[config.mk]
export PLATFORM = ihp-sg13g2
export DESIGN_NAME = vigenere_key_stream_flat
export DESIGN_NICKNAME = d
export VERILOG_FILES = /design/src/rtl/vigenere_pkg.sv /design/src/rtl/vigenere_key_stream_if.sv /design/src/rtl/vigenere_key_mem.sv /design/src/rtl/vigenere_key_stream.sv /design/src/flat_wrapper.sv
export SDC_FILE = /design/constraint.sdc
export NUM_CORES = 1
export LEC_CHECK = 0
export BUFFER_PORTS_ARGS = -buffer_cell sg13g2_buf_2
export CAP_MARGIN = 10
export CELL_PAD_IN_SITES_DETAIL_PLACEMENT = 0
export CELL_PAD_IN_SITES_GLOBAL_PLACEMENT = 1
export CORE_ASPECT_RATIO = 0.5
export CORE_UTILIZATION = 53
export CTS_CLUSTER_DIAMETER = 100
export DETAILED_ROUTE_END_ITERATION = 8
export MAX_ROUTING_LAYER = Metal4
export PLACE_DENSITY_LB_ADDON = 0.1
export RECOVER_POWER = 25
export SLEW_MARGIN = 30
export SYNTH_ARGS = -nofsm -noshare
export SYNTH_HDL_FRONTEND = slang
export SYNTH_HIERARCHICAL = 1
export SYNTH_SLANG_ARGS = --single-unit
[constraint.sdc]
create_clock -name clk -period 3.46 [get_ports clk]
set_input_delay 0.173 -clock clk [delete_from_list [all_inputs] [get_ports clk]]
set_output_delay 0.173 -clock clk [all_outputs]
set_load 0.02 [all_outputs]
[src/rtl/vigenere_pkg.sv]
// Shared character constants, letter test and key FSM state type for the
// Vigenere key-stream feeder and its decryptor.
package vigenere_pkg;

  localparam logic [7:0] NUL_CHAR         = 8'h00;
  localparam logic [7:0] UPPERCASE_A_CHAR = 8'h41;
  localparam logic [7:0] UPPERCASE_Z_CHAR = 8'h5A;

  typedef enum logic [1:0] {
    EMPTY = 2'd0,
    LOAD  = 2'd1,
    READY = 2'd2
  } key_state_t;

  function automatic logic is_upper(input logic [7:0] c);
    return (c >= UPPERCASE_A_CHAR) && (c <= UPPERCASE_Z_CHAR);
  endfunction

endpackage

[src/rtl/vigenere_key_stream_if.sv]
// Key-load, ciphertext-in and decryptor-facing bundle of vigenere_key_stream.
// Handshake: a ciphertext char moves on a rising edge where ctxt_in_valid && ctxt_in_ready; key chars are taken whenever key_in_valid is high in LOAD.
interface vigenere_key_stream_if #(
  parameter int KEY_MAX_LEN = 16
);
  localparam int LEN_W = $clog2(KEY_MAX_LEN + 1);

  logic             key_load;
  logic [7:0]       key_in;
  logic             key_in_valid;
  logic             key_last;
  logic [7:0]       ctxt_in;
  logic             ctxt_in_valid;
  logic             ctxt_in_ready;
  logic [7:0]       ctx_char;
  logic [7:0]       key_char;
  logic             ctxt_valid;
  logic             key_ok;
  logic             key_err;
  logic [LEN_W-1:0] key_len;

  modport slave (
    input  key_load, key_in, key_in_valid, key_last, ctxt_in, ctxt_in_valid,
    output ctxt_in_ready, ctx_char, key_char, ctxt_valid, key_ok, key_err, key_len
  );

  modport master (
    output key_load, key_in, key_in_valid, key_last, ctxt_in, ctxt_in_valid,
    input  ctxt_in_ready, ctx_char, key_char, ctxt_valid, key_ok, key_err, key_len
  );

endinterface

[src/rtl/vigenere_key_mem.sv]
// Key character register file: one synchronous write port, one combinational
// read port. Contents are deliberately not reset.
module vigenere_key_mem #(
  parameter int DEPTH = 16,
  parameter int AW    = (DEPTH > 1) ? $clog2(DEPTH) : 1
) (
  input  logic          clk,
  input  logic          we_i,
  input  logic [AW-1:0] waddr_i,
  input  logic [7:0]    wdata_i,
  input  logic [AW-1:0] raddr_i,
  output logic [7:0]    rdata_o
);

  logic [7:0] mem_q [DEPTH];

  always_ff @(posedge clk) begin
    if (we_i) mem_q[waddr_i] <= wdata_i;
  end

  assign rdata_o = mem_q[raddr_i];

endmodule

[src/rtl/vigenere_key_stream.sv]
// Stores a key string and pairs each accepted ciphertext char with the next
// key char. Optional macro VIGENERE_SKIP_NONLETTER_EN: key index holds on non-letters.
module vigenere_key_stream
  import vigenere_pkg::*;
#(
  parameter int KEY_MAX_LEN = 16
) (
  input  logic                  clk,
  input  logic                  rst_n,
  vigenere_key_stream_if.slave  bus,
  output key_state_t            state_o
);

  localparam int LEN_W = $clog2(KEY_MAX_LEN + 1);
  localparam int IDX_W = (KEY_MAX_LEN > 1) ? $clog2(KEY_MAX_LEN) : 1;

  key_state_t       state_q;
  logic [LEN_W-1:0] wr_ptr_q;
  logic [LEN_W-1:0] len_q;
  logic [LEN_W-1:0] idx_q;
  logic [LEN_W-1:0] idx_d;
  logic             err_q;
  logic [7:0]       ctx_q;
  logic [7:0]       key_q;
  logic             valid_q;

  logic             ready_w;
  logic             key_char_ok;
  logic             mem_we;
  logic [7:0]       mem_rdata;
  logic             idx_adv;

  assign ready_w     = (state_q == READY) && !bus.key_load;
  assign key_char_ok = is_upper(bus.key_in) && (wr_ptr_q != LEN_W'(KEY_MAX_LEN));
  assign mem_we      = (state_q == LOAD) && bus.key_in_valid && !bus.key_load && key_char_ok;

`ifdef VIGENERE_SKIP_NONLETTER_EN
  assign idx_adv = is_upper(bus.ctxt_in);
`else
  assign idx_adv = 1'b1;
`endif

  always_comb begin
    idx_d = idx_q;
    if (idx_adv) begin
      if (idx_q == len_q - LEN_W'(1)) idx_d = '0;
      else                           idx_d = idx_q + LEN_W'(1);
    end
  end

  vigenere_key_mem #(
    .DEPTH (KEY_MAX_LEN),
    .AW    (IDX_W)
  ) u_key_mem (
    .clk     (clk),
    .we_i    (mem_we),
    .waddr_i (wr_ptr_q[IDX_W-1:0]),
    .wdata_i (bus.key_in),
    .raddr_i (idx_q[IDX_W-1:0]),
    .rdata_o (mem_rdata)
  );

  always_ff @(posedge clk or negedge rst_n) begin
    if (!rst_n) begin
      state_q  <= EMPTY;
      wr_ptr_q <= '0;
      len_q    <= '0;
      idx_q    <= '0;
      err_q    <= 1'b0;
      ctx_q    <= NUL_CHAR;
      key_q    <= NUL_CHAR;
      valid_q  <= 1'b0;
    end else begin
      // Output pair defaults to idle; only a READY handshake overrides it.
      ctx_q   <= NUL_CHAR;
      key_q   <= NUL_CHAR;
      valid_q <= 1'b0;
      if (bus.key_load) begin
        state_q  <= LOAD;
        wr_ptr_q <= '0;
        len_q    <= '0;
        idx_q    <= '0;
        err_q    <= 1'b0;
      end else begin
        case (state_q)
          LOAD: begin
            if (bus.key_in_valid) begin
              if (!key_char_ok) begin
                err_q   <= 1'b1;
                state_q <= EMPTY;
                len_q   <= '0;
              end else begin
                wr_ptr_q <= wr_ptr_q + LEN_W'(1);
                if (bus.key_last) begin
                  len_q   <= wr_ptr_q + LEN_W'(1);
                  state_q <= READY;
                end
              end
            end
          end
          READY: begin
            if (bus.ctxt_in_valid) begin
              ctx_q   <= bus.ctxt_in;
              key_q   <= mem_rdata;
              valid_q <= 1'b1;
              idx_q   <= idx_d;
            end
          end
          default: ;
        endcase
      end
    end
  end

  assign bus.ctxt_in_ready = ready_w;
  assign bus.ctx_char      = ctx_q;
  assign bus.key_char      = key_q;
  assign bus.ctxt_valid    = valid_q;
  assign bus.key_ok        = (state_q == READY);
  assign bus.key_err       = err_q;
  assign bus.key_len       = len_q;
  assign state_o           = state_q;

endmodule

[src/flat_wrapper.sv]
// flat-port wrapper written by rule: the top's interface ports become plain ports
module vigenere_key_stream_flat import vigenere_pkg::*;
#(
  parameter int KEY_MAX_LEN = 16
)
  (clk, rst_n, state_o, bus_key_load, bus_key_in, bus_key_in_valid, bus_key_last, bus_ctxt_in, bus_ctxt_in_valid, bus_ctxt_in_ready, bus_ctx_char, bus_key_char, bus_ctxt_valid, bus_key_ok, bus_key_err, bus_key_len);
  vigenere_key_stream_if #(.KEY_MAX_LEN(KEY_MAX_LEN)) bus_i ();
  input  logic clk;
  input  logic rst_n;
  output key_state_t state_o;
  input wire logic [$bits(bus_i.key_load)-1:0] bus_key_load;
  input wire logic [$bits(bus_i.key_in)-1:0] bus_key_in;
  input wire logic [$bits(bus_i.key_in_valid)-1:0] bus_key_in_valid;
  input wire logic [$bits(bus_i.key_last)-1:0] bus_key_last;
  input wire logic [$bits(bus_i.ctxt_in)-1:0] bus_ctxt_in;
  input wire logic [$bits(bus_i.ctxt_in_valid)-1:0] bus_ctxt_in_valid;
  output wire logic [$bits(bus_i.ctxt_in_ready)-1:0] bus_ctxt_in_ready;
  output wire logic [$bits(bus_i.ctx_char)-1:0] bus_ctx_char;
  output wire logic [$bits(bus_i.key_char)-1:0] bus_key_char;
  output wire logic [$bits(bus_i.ctxt_valid)-1:0] bus_ctxt_valid;
  output wire logic [$bits(bus_i.key_ok)-1:0] bus_key_ok;
  output wire logic [$bits(bus_i.key_err)-1:0] bus_key_err;
  output wire logic [$bits(bus_i.key_len)-1:0] bus_key_len;
  assign bus_i.key_load = bus_key_load;
  assign bus_i.key_in = bus_key_in;
  assign bus_i.key_in_valid = bus_key_in_valid;
  assign bus_i.key_last = bus_key_last;
  assign bus_i.ctxt_in = bus_ctxt_in;
  assign bus_i.ctxt_in_valid = bus_ctxt_in_valid;
  assign bus_ctxt_in_ready = bus_i.ctxt_in_ready;
  assign bus_ctx_char = bus_i.ctx_char;
  assign bus_key_char = bus_i.key_char;
  assign bus_ctxt_valid = bus_i.ctxt_valid;
  assign bus_key_ok = bus_i.key_ok;
  assign bus_key_err = bus_i.key_err;
  assign bus_key_len = bus_i.key_len;
  vigenere_key_stream #(.KEY_MAX_LEN(KEY_MAX_LEN)) u_core (.clk(clk), .rst_n(rst_n), .bus(bus_i), .state_o(state_o));
endmodule
=== Yosys cells after proc, flatten, opt, wreduce, memory -nomap -nowiden ===
Memory sizes are Yosys's and may differ from the RTL's.
Index checks and enable logic that the tools add are counted.

* Memory bits (read-only): 0
* Bits in latches: 0
* Bits in registers: 35
* Input bits: 22
* Memories kept: 1
* Memory bits (writable): 128

* Equal/unequal tests: 6
* $lt $le $gt $ge: 2
* Mux-type cells: 33
* Bitwise operators: 0
* Reductions and logical operators: 16
* $add $sub $neg: 3
* Multiply operators: 0
* Shifts and indexed selects: 0
* Div/mod/pow operators: 0

{| class="wikitable"
|+ Memories
! name !! depth !! bits a word !! rd ports !! clocked after Yosys merged registers in !! write ports !! RTL line !! source
|-
| u_core.u_key_mem.mem_q || 16 || 8 || 1 || 0 || 1 || vigenere_key_mem.sv:15 || <nowiki>logic [7:0] mem_q [DEPTH];</nowiki>
|}

{| class="wikitable"
|+ Operators by type and width
! cell !! count
|-
| 5-bit two-way mux || 13
|-
| 8-bit two-way mux || 6
|-
| 5-bit by 1-bit adder with 5-bit output, second input constant || 2
|-
| 2-bit two-way mux || 5
|-
| 2-bit nonzero test || 5
|-
| 1-bit two-way mux || 9
|-
| 3-bit AND reduction || 3
|-
| 8-bit by 7-bit >= comparator with 1-bit output, second input constant || 1
|-
| 8-bit by 7-bit <= comparator with 1-bit output, second input constant || 1
|-
| 1-bit logical AND || 6
|-
| 5-bit equality test || 1
|-
| 5-bit != test, second input constant || 1
|-
| 5-bit by 1-bit subtractor with 5-bit output, second input constant || 1
|-
| 3-bit != test, second input constant || 1
|-
| 2-bit by 1-bit equality test with 1-bit output, second input constant || 1
|-
| 2-bit equality test, second input constant || 1
|-
| 2-bit != test, second input constant || 1
|-
| 2-bit AND reduction || 1
|-
| 1-bit zero test || 1
|}

=== Logic depth before layout (Yosys ltp) ===
Gate-level depths: netlist of run 1.

* Depth after elaboration: 7
* Gate-level depth with buffers: 10

=== Modules after synthesis ===
Netlist of run 1, hierarchy kept.

{| class="wikitable"
|+ By module, submodules not included
! module !! times used !! area an instance (um2) !! cells each !! sequential area each (um2)
|-
| vigenere_key_mem || 1 || 10923.9 || 386 || 6270.6
|-
| vigenere_key_stream || 1 || 3062.7 || 168 || 1714.6
|}

=== Worst setup path before layout of run 1 ===
Ideal clock, no wire load.

* Path type: register to register
* Start: register u_core.state_q[1] (netlist: u_core/state_o[1])
* End: memory u_core.u_key_mem.mem_q[10][0]
* Period minus slack after synthesis: 1494 ps
* Path buffers: 3
* Setup slack: 1966 ps
* Library setup time: 123 ps
* Cell stages (with the launch flop): 11
* Arrival: 1371 ps
* Path through: dfrbpq_1 > inv_1 > and3_1 > buf_2 > nand4_1 > buf_4 > nor2_1 > nand3b_1 > nor2_1 > buf_8 > mux2_2

* Word-level cells in the longest chain between the ends: 6

{| class="wikitable"
|+ Ends and longest elaborated chain
! element !! RTL line !! source
|-
| start, declared || vigenere_key_stream.sv:17 || <nowiki>key_state_t state_q;</nowiki>
|-
| start signal, assigned || vigenere_key_stream.sv:65 || <nowiki>state_q <= EMPTY;</nowiki>
|-
| start signal, assigned || vigenere_key_stream.sv:79 || <nowiki>state_q <= LOAD;</nowiki>
|-
| start signal, assigned || vigenere_key_stream.sv:90 || <nowiki>state_q <= EMPTY;</nowiki>
|-
| 2-bit by 1-bit equality test with 1-bit output || vigenere_key_stream.sv:35 || <nowiki>assign mem_we = (state_q == LOAD) && bus.key_in_valid && !bus.key_load && key_char_ok;</nowiki>
|-
| 1-bit logical AND (3 in a row) || vigenere_key_stream.sv:35 ||
|-
| via u_core.mem_we || vigenere_key_stream.sv:29 || <nowiki>logic mem_we;</nowiki>
|-
| 1-bit two-way mux || vigenere_key_mem.sv:18 || <nowiki>if (we_i) mem_q[waddr_i] <= wdata_i;</nowiki>
|-
| 1-bit two-way mux (implied by the code) || vigenere_key_mem.sv:18 ||
|-
| end, declared || vigenere_key_mem.sv:15 ||
|}

The timed path passes the listed nets, and every way through them passes these cells.

=== Worst setup path after layout of run 1 ===
* Start: register u_core.state_q[1] (netlist: u_core/state_o[1])
* End: memory u_core.u_key_mem.mem_q[10][3]

The elaborated chain is that of the path after synthesis.

==> results of run 1 <==
layer usage:
layer	wire (um)	track usage (%)
Metal5	0	-
Metal2	11700	18.3
Metal3	12100	15.0
Metal4	339	0.157
registers in the layout, indices dropped and copies added, names as in the netlist:
name / cells
u_core/bus.ctxt_valid: 1
u_core/bus.key_char: 8
u_core/state_o: 2
u_core/bus.key_err: 1
u_core/idx_q: 5
u_core/bus.key_len: 5
u_core/bus.ctx_char: 8
u_core/wr_ptr_q: 5
u_core/u_key_mem/mem_q: 128
logic make-up after synthesis:
kind of cell              count (synthesis)  share of synthesized area [%]
other                                     1                         0.0519
xor gates and xnor gates                  9                          0.934
buffers and inverters                    60                           5.24
AOI/OAI and AO/OA                        49                           3.72
and+or+nand+nor                         111                           7.41
muxes                                   161                           25.6
DFF                                     163                           57.1
cell type report:
class	count	area share (%)
clock inverter	3	0.0982
clock buffer	49	9.05
sequential	163	48.0
multi-input combinational	330	31.6
timing repair buffer	105	5.36
inverter	7	0.229
tie	128	5.59
metrics by stage:
stage               setup WS, ns  instance area [sq um]
finish                      1.06                  16600
global route               0.843                  16600
CTS                         1.13                  16700
detailed placement         0.920                  15000
global placement            1.02                  15000
floorplan                   1.97                  14900
path summary, 6_finish.rpt:
kind,cells past startpoint,endpoint,slack [ns]
setup reg to reg,7,u_core/u_key_mem/mem_q[10][3],1.06
max in group asynchronous,3,u_core/wr_ptr_q[3],2.80
min in group asynchronous,1,u_core/bus.ctx_char[7],0.10
hold reg to reg,2,u_core/bus.key_err,0.28
hold / removal,2,u_core/u_key_mem/mem_q[7][1],0.02
setup / recovery,7,u_core/u_key_mem/mem_q[10][3],1.06
Yosys cell counts, types with 12 or more instances:
master / count
nand2_1: 22
mux4_1: 32
dfrbpq_1: 163
nor2_1: 17
a22oi_1: 17
buf_1: 20
buf_4: 14
and2_1: 21
o21ai_1: 13
mux2_1: 121
buf_8: 12
power groups by stage:
stage,clock network (uW),logic [uW],registers (uW)
6_report,2010,154,2600
4_1_cts,2020,154,2600
3_3_place_gp,0,146,2620
3_5_place_dp,0,147,2620
5_1_grt,2110,173,2600
2_1_floorplan,0,95.2,2620
==> run metrics, run 1 <==
CTS HTree Levels 5; combinational power share 3.2%; PwrDens 286 mW/mm^2; TritonRoute pass-1 iters 4; die area 0.0397 sq mm; NetSw 730 uW; Critical path origin u_core/state_o[1]; Final Util 63.9%; leakage dissipation 0.706 uW; GRT Total Usage 11.5%; number of vias per cell 6.03; Die H 150 um; critical path arrival 2.65 ns; CTS buffer count 49; setup TNS 0 ns; Max Cap Violations 0; Initial Util 53.8%; Period minus WS final 2.40 ns; nets@finish 806; Hold Crit Class input port to register; Critical-path top delay cell nor2_1; tap cells 0; drt drc 0; CP cell instances inv_1, and3_1, nand4_1, nor2_1, nand3b_1, nor2_1, mux2_2; DR vias 4736; gr ovfl total 0; sequential share of the synthesized area 57.1%; TritonCTS Sinks 163; Crit Path Class register to register; Setup crit end kind register; initial antenna violation count 0; crit path launch type register; failing checks max-fanout violations; tightest hold margin 0.0246 ns; Top Family by Delay on Critical Path simple AND/OR/NAND/NOR gates; number of port buffers 48; placed wire-length estimate 17600 um; Routed Antenna Nets 0; Post-Syn Area 0.0140 sq mm; status complete, but fails checks; max-fanout violation count 1; Skew-Pair Late Insertion Delay 0.37 ns; fraction of layout cells with a size suffix above 1 11.7%; Worst EP required 3.71 ns; Max Fclk 417 MHz; global-route wire length before repair 37400 um; R2R Path Start u_core/state_o[1]; leading cell type in the layout, fill and taps excluded dfrbpq_1; row cnt 30; placed cells 724; setup violators final 0; Slew Viols, Final 0; RSZ-0062 raised after global routing no; Top FF cell, synth dfrbpq_1; post_cts resized 0; Placer Congestion 0.539; Fin. Hold Viols 0; Area growth syn-to-layout 18.9%; CTS tree built; root buffer cell buf_8; most frequent CP cell nor2_1; Slew @ Worst Pin 0.605 ns; most frequent cells in the layout dfrbpq_1, tiehi, mux2_1, buf_1, buf_8; FILL cells 1172; Worst slew margin 75.9%; Clk pwr share 42.1%; Ys Warns 5; Hold Buf Count CTS 9; Sw Ratio 15.3%; Die X 265 um; # Post-CTS Setup Buffers 0; Register Area 0.00799 sq mm; internal power 4030 uW; Avg Inst Size Synth 25.2 sq um; clock buffer depth 3; core box area 0.0260 sq mm; Post-Layout Cell Count 785; post-synth top area share 57.1%; WL per Instance 30.7 um; Yosys reg bits 163; routed wire length 24100 um; n_diodes 0; Area contributors post-synth dfrbpq_1, mux2_1, mux4_1; Distinct cells, synth 35; CP peak stage delay 0.54 ns; Tcrit/Tclk final 69.4%; Cells after Synth 554; area of the multi-input gates 0.00526 sq mm; VDD IR-drop max 4.88 mV; Ports 49; clk slew on worst S/H paths 0.03 ns; vias in the first global route 5359; min-delay src bus_key_in[1]; area leader, netlist dfrbpq_1; clk_skew 0.00520 ns; crit path max fanout 8; DR iter-0 viols 243; Final Power 4760 uW; register share of total power 54.6%; largest net degree at the start of global routing 17; Buf/Inv on CP 1
Note: power is estimated with default switching activity, not from simulation.
==> run 2, diff against run 1 <==
- CORE_UTILIZATION: 53 -> 47
- clock period: 3.46 -> 2.2 ns (I/O delays scaled with it)
==> run 2 against run 1 <==
  * The run still ends with max-fanout violations unresolved
  * Via count down 0.40%
  * Critical path depth up 3
  * Wire length about the same
  * Critical endpoint is now u_core/u_key_mem/mem_q[9][4]
  * Largest power group unchanged
  * Highest routed layer unchanged
==> run metrics, run 2 (synthesized netlist as in run 1, its figures left out) <==
wire length on Metal2 11800 um; die area 0.0438 sq mm; core box area 0.0285 sq mm; GRT Total Usage 10.5%; Largest Register u_core/u_key_mem/mem_q; Clk pwr share 42.0%; clk slew on worst S/H paths 0.03 ns; NetSw 1120 uW; Routed Antenna Nets 0; Die X 279 um; PwrDens 443 mW/mm^2; CTS buffer count 49; CTS tree built; number of port buffers 48; Worst EP required 2.44 ns; WL per Instance 30.0 um; Ports 49; Tcrit/Tclk final 89.3%; failing checks max-fanout violations; setup violators final 0; drt drc 0; setup TNS 0 ns; placed wire-length estimate 17600 um; combinational power share 3.2%; Area growth syn-to-layout 20.6%; Skew-Pair Late Insertion Delay 0.37 ns; most frequent cells in the layout dfrbpq_1, tiehi, mux2_1, buf_1, buf_8; row cnt 31; CTS HTree Levels 5; # Post-CTS Setup Buffers 0; DR WL Metal4 118 um; Metal3 WL 12200 um; Post-Layout Cell Count 804; RSZ-0062 raised after global routing no; tap cells 0; Hold Crit Class input port to register; Max Fclk 509 MHz; global-route wire length before repair 37700 um; Max Cap Violations 0; Worst slew margin 81.8%; DR iter-0 viols 169; Initial Util 49.0%; Crit Path Class input port to register; clk_skew 0.00640 ns; TritonRoute pass-1 iters 4; vias in the first global route 5331; crit path launch type input port; number of vias per cell 5.87; nets@finish 825; max-fanout violation count 1; Sw Ratio 15.1%; status complete, but fails checks; leading cell type in the layout, fill and taps excluded dfrbpq_1; placed cells 734; Slew Viols, Final 0; Period minus WS final 1.96 ns; max reg flops 128; register share of total power 54.8%; TritonCTS Sinks 163; Die H 157 um; Hold Buf Count CTS 18; critical path arrival 2.21 ns; Slew @ Worst Pin 0.457 ns; Setup crit end kind register; fraction of layout cells with a size suffix above 1 11.8%; Placer Congestion 0.533; largest net degree at the start of global routing 17; n_diodes 0; crit path max fanout 8; post_cts resized 0; internal power 6340 uW; routed wire length 24100 um; VDD IR-drop max 7.74 mV; DR vias 4717; Fin. Hold Viols 0; leakage dissipation 0.838 uW; clock buffer depth 3; gr ovfl total 0; initial antenna violation count 0; root buffer cell buf_8
## run 2: stage by stage
| stage | area [sq um] | total power, uW | hold slack [ns] | utilization (%) | setup WS [ns] |
|---|---|---|---|---|---|
| 2_1_floorplan | 14900 | 4270 | 0.197 | - | 0.706 |
| 3_3_place_gp | 15100 | 4340 | 0.260 | 53.0 | 0.288 |
| 3_5_place_dp | 15100 | 4350 | 0.263 | 53.0 | 0.289 |
| 4_1_cts | 16900 | 7510 | 0.0141 | 59.3 | 0.289 |
| 5_1_grt | 16900 | 7680 | 0.0153 | 59.2 | 0.0891 |
| 6_report | 16900 | 7470 | 0.0203 | 59.2 | 0.235 |
## run 2: routing by layer
| metal | vias up | GRT usage [%] | share of wire (%) |
|---|---|---|---|
| Metal1 | 2524 | - | - |
| Metal2 | 2162 | 16.7 | 49 |
| Metal3 | 31 | 13.8 | 51 |
| Metal4 | 0 | 0 | 0.49 |
| Metal5 | - | - | 0 |
## run 2: worst paths after layout
path / from / to / slack, ns / cells after the start
setup / recovery: bus_key_in[2] / u_core/u_key_mem/mem_q[9][4] / 0.24 / 10
hold / removal: bus_key_in[3] / u_core/u_key_mem/mem_q[10][3] / 0.02 / 2
setup reg to reg: u_core/wr_ptr_q[2] / u_core/u_key_mem/mem_q[9][4] / 0.25 / 8
hold reg to reg: u_core/bus.key_err / u_core/bus.key_err / 0.29 / 2
max in group asynchronous: rst_n / u_core/bus.key_char[7] / 1.25 / 4
min in group asynchronous: rst_n / u_core/wr_ptr_q[4] / 0.42 / 2
## run 2: final cells by class
type | instances | area, sq um
Fill cell | 1413 | 11600
Sequential cell | 163 | 7990
Inverter | 7 | 38.1
Timing Repair Buffer | 124 | 1140
Clock inverter | 3 | 16.3
Clock buffer | 49 | 1500
Tie cell | 128 | 929
Multi-Input combinational cell | 330 | 5260
## run 2: power by group through the flow
| stage | sequential, uW | clock [uW] | combinational (uW) |
|---|---|---|---|
| floorplan | 4120 | 0 | 150 |
| global placement | 4130 | 0 | 216 |
| detailed placement | 4130 | 0 | 218 |
| CTS | 4090 | 3170 | 240 |
| global route | 4090 | 3320 | 270 |
| finish | 4090 | 3140 | 240 |
## run 2: worst max-delay path, stage by stage
cell           delay (ns)
dlygate4sd3_1        0.37
buf_2                0.12
a21o_1               0.12
a22oi_1              0.16
nand4_1              0.16
nor2_1               0.25
nand3b_1             0.26
nor2_1               0.12
buf_1                0.28
mux2_1               0.24
==> run 3, diff against run 2 <==
- CORE_UTILIZATION: 47 -> 48
- CTS_BUF_LIST: not set -> sg13g2_buf_8
==> run 3 against run 2 <==
  * The flow still finishes with violations (max-fanout violations)
  * Die area decreased by 1.7%
  * Setup slack improved by 0.045 ns
  * Final cell count down 0.87%
  * Sequential cell count stayed put
  * Largest power group unchanged
  * Design area fell by 3.0%
  * Highest routed layer unchanged
  * Critical path type is now register to register
  * Largest cell class unchanged
  * Hold slack better by 0.013 ns
==> run metrics, run 3 (synthesized netlist as in run 1, its figures left out) <==
register share of total power 59.8%; # Post-CTS Setup Buffers 0; internal power 5810 uW; DR iter-0 viols 166; gr ovfl total 0; n_diodes 0; tightest hold margin 0.0332 ns; die area 0.0430 sq mm; Slew @ Worst Pin 0.368 ns; CTS tree built; Ports 49; tap cells 0; failing checks max-fanout violations; CP cell instances inv_1, and3_1, nand4_1, nor2_1, nand3b_1, nor3_2, buf_1, mux2_1; most frequent cells in the layout dfrbpq_1, tiehi, mux2_1, buf_1, buf_8; Routed Antenna Nets 0; Sw Ratio 15.1%; worst reg2reg path depth 8; core box area 0.0282 sq mm; leakage dissipation 0.837 uW; Skew-Pair Late Insertion Delay 0.30 ns; Max Cap Violations 0; Initial Util 49.5%; crit path launch type register; CTS buffer count 49; CP peak stage delay 0.34 ns; worst hold stages 3; fraction of layout cells with a size suffix above 1 12.2%; Critical-path top delay cell nand3b_1; Period minus WS final 1.92 ns; max-fanout violation count 1; nets@finish 818; clock buffer depth 3; combinational power share 3.4%; setup violators final 0; Tcrit/Tclk final 87.2%; GRT Total Usage 10.7%; clk slew on worst S/H paths 0.03 ns; leading cell type in the layout, fill and taps excluded dfrbpq_1; post_cts resized 0; WL per Instance 30.2 um; drt drc 0; global-route wire length before repair 37600 um; Final Util 58.0%; Worst EP required 2.38 ns; DR vias 4607; clk_skew 0.00787 ns; number of port buffers 48; min-delay src bus_key_last; initial antenna violation count 0; PwrDens 418 mW/mm^2; placed wire-length estimate 17800 um; Die H 156 um; vias in the first global route 5215; Worst Hold Path EP u_core/state_o[1]; TritonCTS Sinks 163; status complete, but fails checks; critical path arrival 2.10 ns; Max Fclk 521 MHz; Crit Path Class register to register; TritonRoute pass-1 iters 5; Slew Viols, Final 0; Hold Crit Class input port to register; largest net degree at the start of global routing 17; max reg flops 128; CTS HTree Levels 5; Clk pwr share 36.8%; Fin. Hold Viols 0; root buffer cell buf_8; Setup crit end kind register; row cnt 31; placed cells 737; Worst slew margin 85.3%; Hold Buf Count CTS 8; Area growth syn-to-layout 17.0%; Final Power 6840 uW; Post-Layout Cell Count 797; RSZ-0062 raised after global routing no; Largest Register u_core/u_key_mem/mem_q; setup TNS 0 ns; Die X 276 um; VDD IR-drop max 7.82 mV; routed wire length 24100 um; R2R Path Start u_core/state_o[1]; number of vias per cell 5.78; R2R Setup Slk 0.28 ns; Critical R2R Capture u_core/u_key_mem/mem_q[2][5]; NetSw 1030 uW; Placer Congestion 0.533; crit path max fanout 8
run 3: cell count changes in the layout (fill, tap and decap cells not counted):
cell,before,now
buf_16,16,0
buf_8,34,49
dlygate4sd3_1,18,8
buf_1,76,78
buf_2,28,30
nor2_1,18,17
nor2_2,0,1
run 3: worst max-delay path by stage:
stage | to | start | slack, ns
floorplan | u_core/u_key_mem/mem_q[10][0] | u_core/state_o[1] | 0.71
global placement | u_core/u_key_mem/mem_q[10][3] | bus_key_in[1] | 0.30
detailed placement | u_core/u_key_mem/mem_q[2][5] | bus_key_in[1] | 0.27
CTS | u_core/u_key_mem/mem_q[10][4] | u_core/state_o[1] | 0.27
global route | u_core/u_key_mem/mem_q[6][2] | u_core/state_o[1] | 0.12
finish | u_core/u_key_mem/mem_q[2][5] | u_core/state_o[1] | 0.28
run 3: per-layer routing:
metal | vias to the layer above | global-route usage, % | wire (um)
Metal5 | - | - | 0
Metal4 | 0 | 0 | 99
Metal3 | 31 | 14.5 | 12400
Metal2 | 2062 | 16.5 | 11600
Metal1 | 2514 | - | -
run 3: final cells by class:
type                            instances  area, sq um
Clock inverter                          3         16.3
Inverter                                7         38.1
Clock buffer                           49         1160
Multi-Input combinational cell        330         5260
Fill cell                            1426        11900
Tie cell                              128          929
Sequential cell                       163         7990
Timing Repair Buffer                  117          983
run 3: power by group through the flow:
stage	clock, uW	sequential, uW	combinational, uW
2_1_floorplan	0	4120	150
4_1_cts	2550	4090	233
6_report	2520	4090	232
3_3_place_gp	0	4130	223
3_5_place_dp	0	4130	223
5_1_grt	2700	4090	259
run 3: worst max-delay path, delay by kind of cell (launching register included):
kind,cells,cell delay (ns)
buffers and inverters,2,0.34
multiplexers,1,0.22
AND/OR/NAND/NOR,5,1.02
flip-flops,1,0.21
run 3: per-stage QoR:
| step | worst slack, ns | area (sq um) |
|---|---|---|
| final | 0.281 | 16400 |
| after global routing | 0.118 | 16400 |
| after CTS | 0.267 | 16400 |
| after detailed placement | 0.269 | 15100 |
| after global placement | 0.298 | 15100 |
| after floorplan | 0.706 | 14900 |
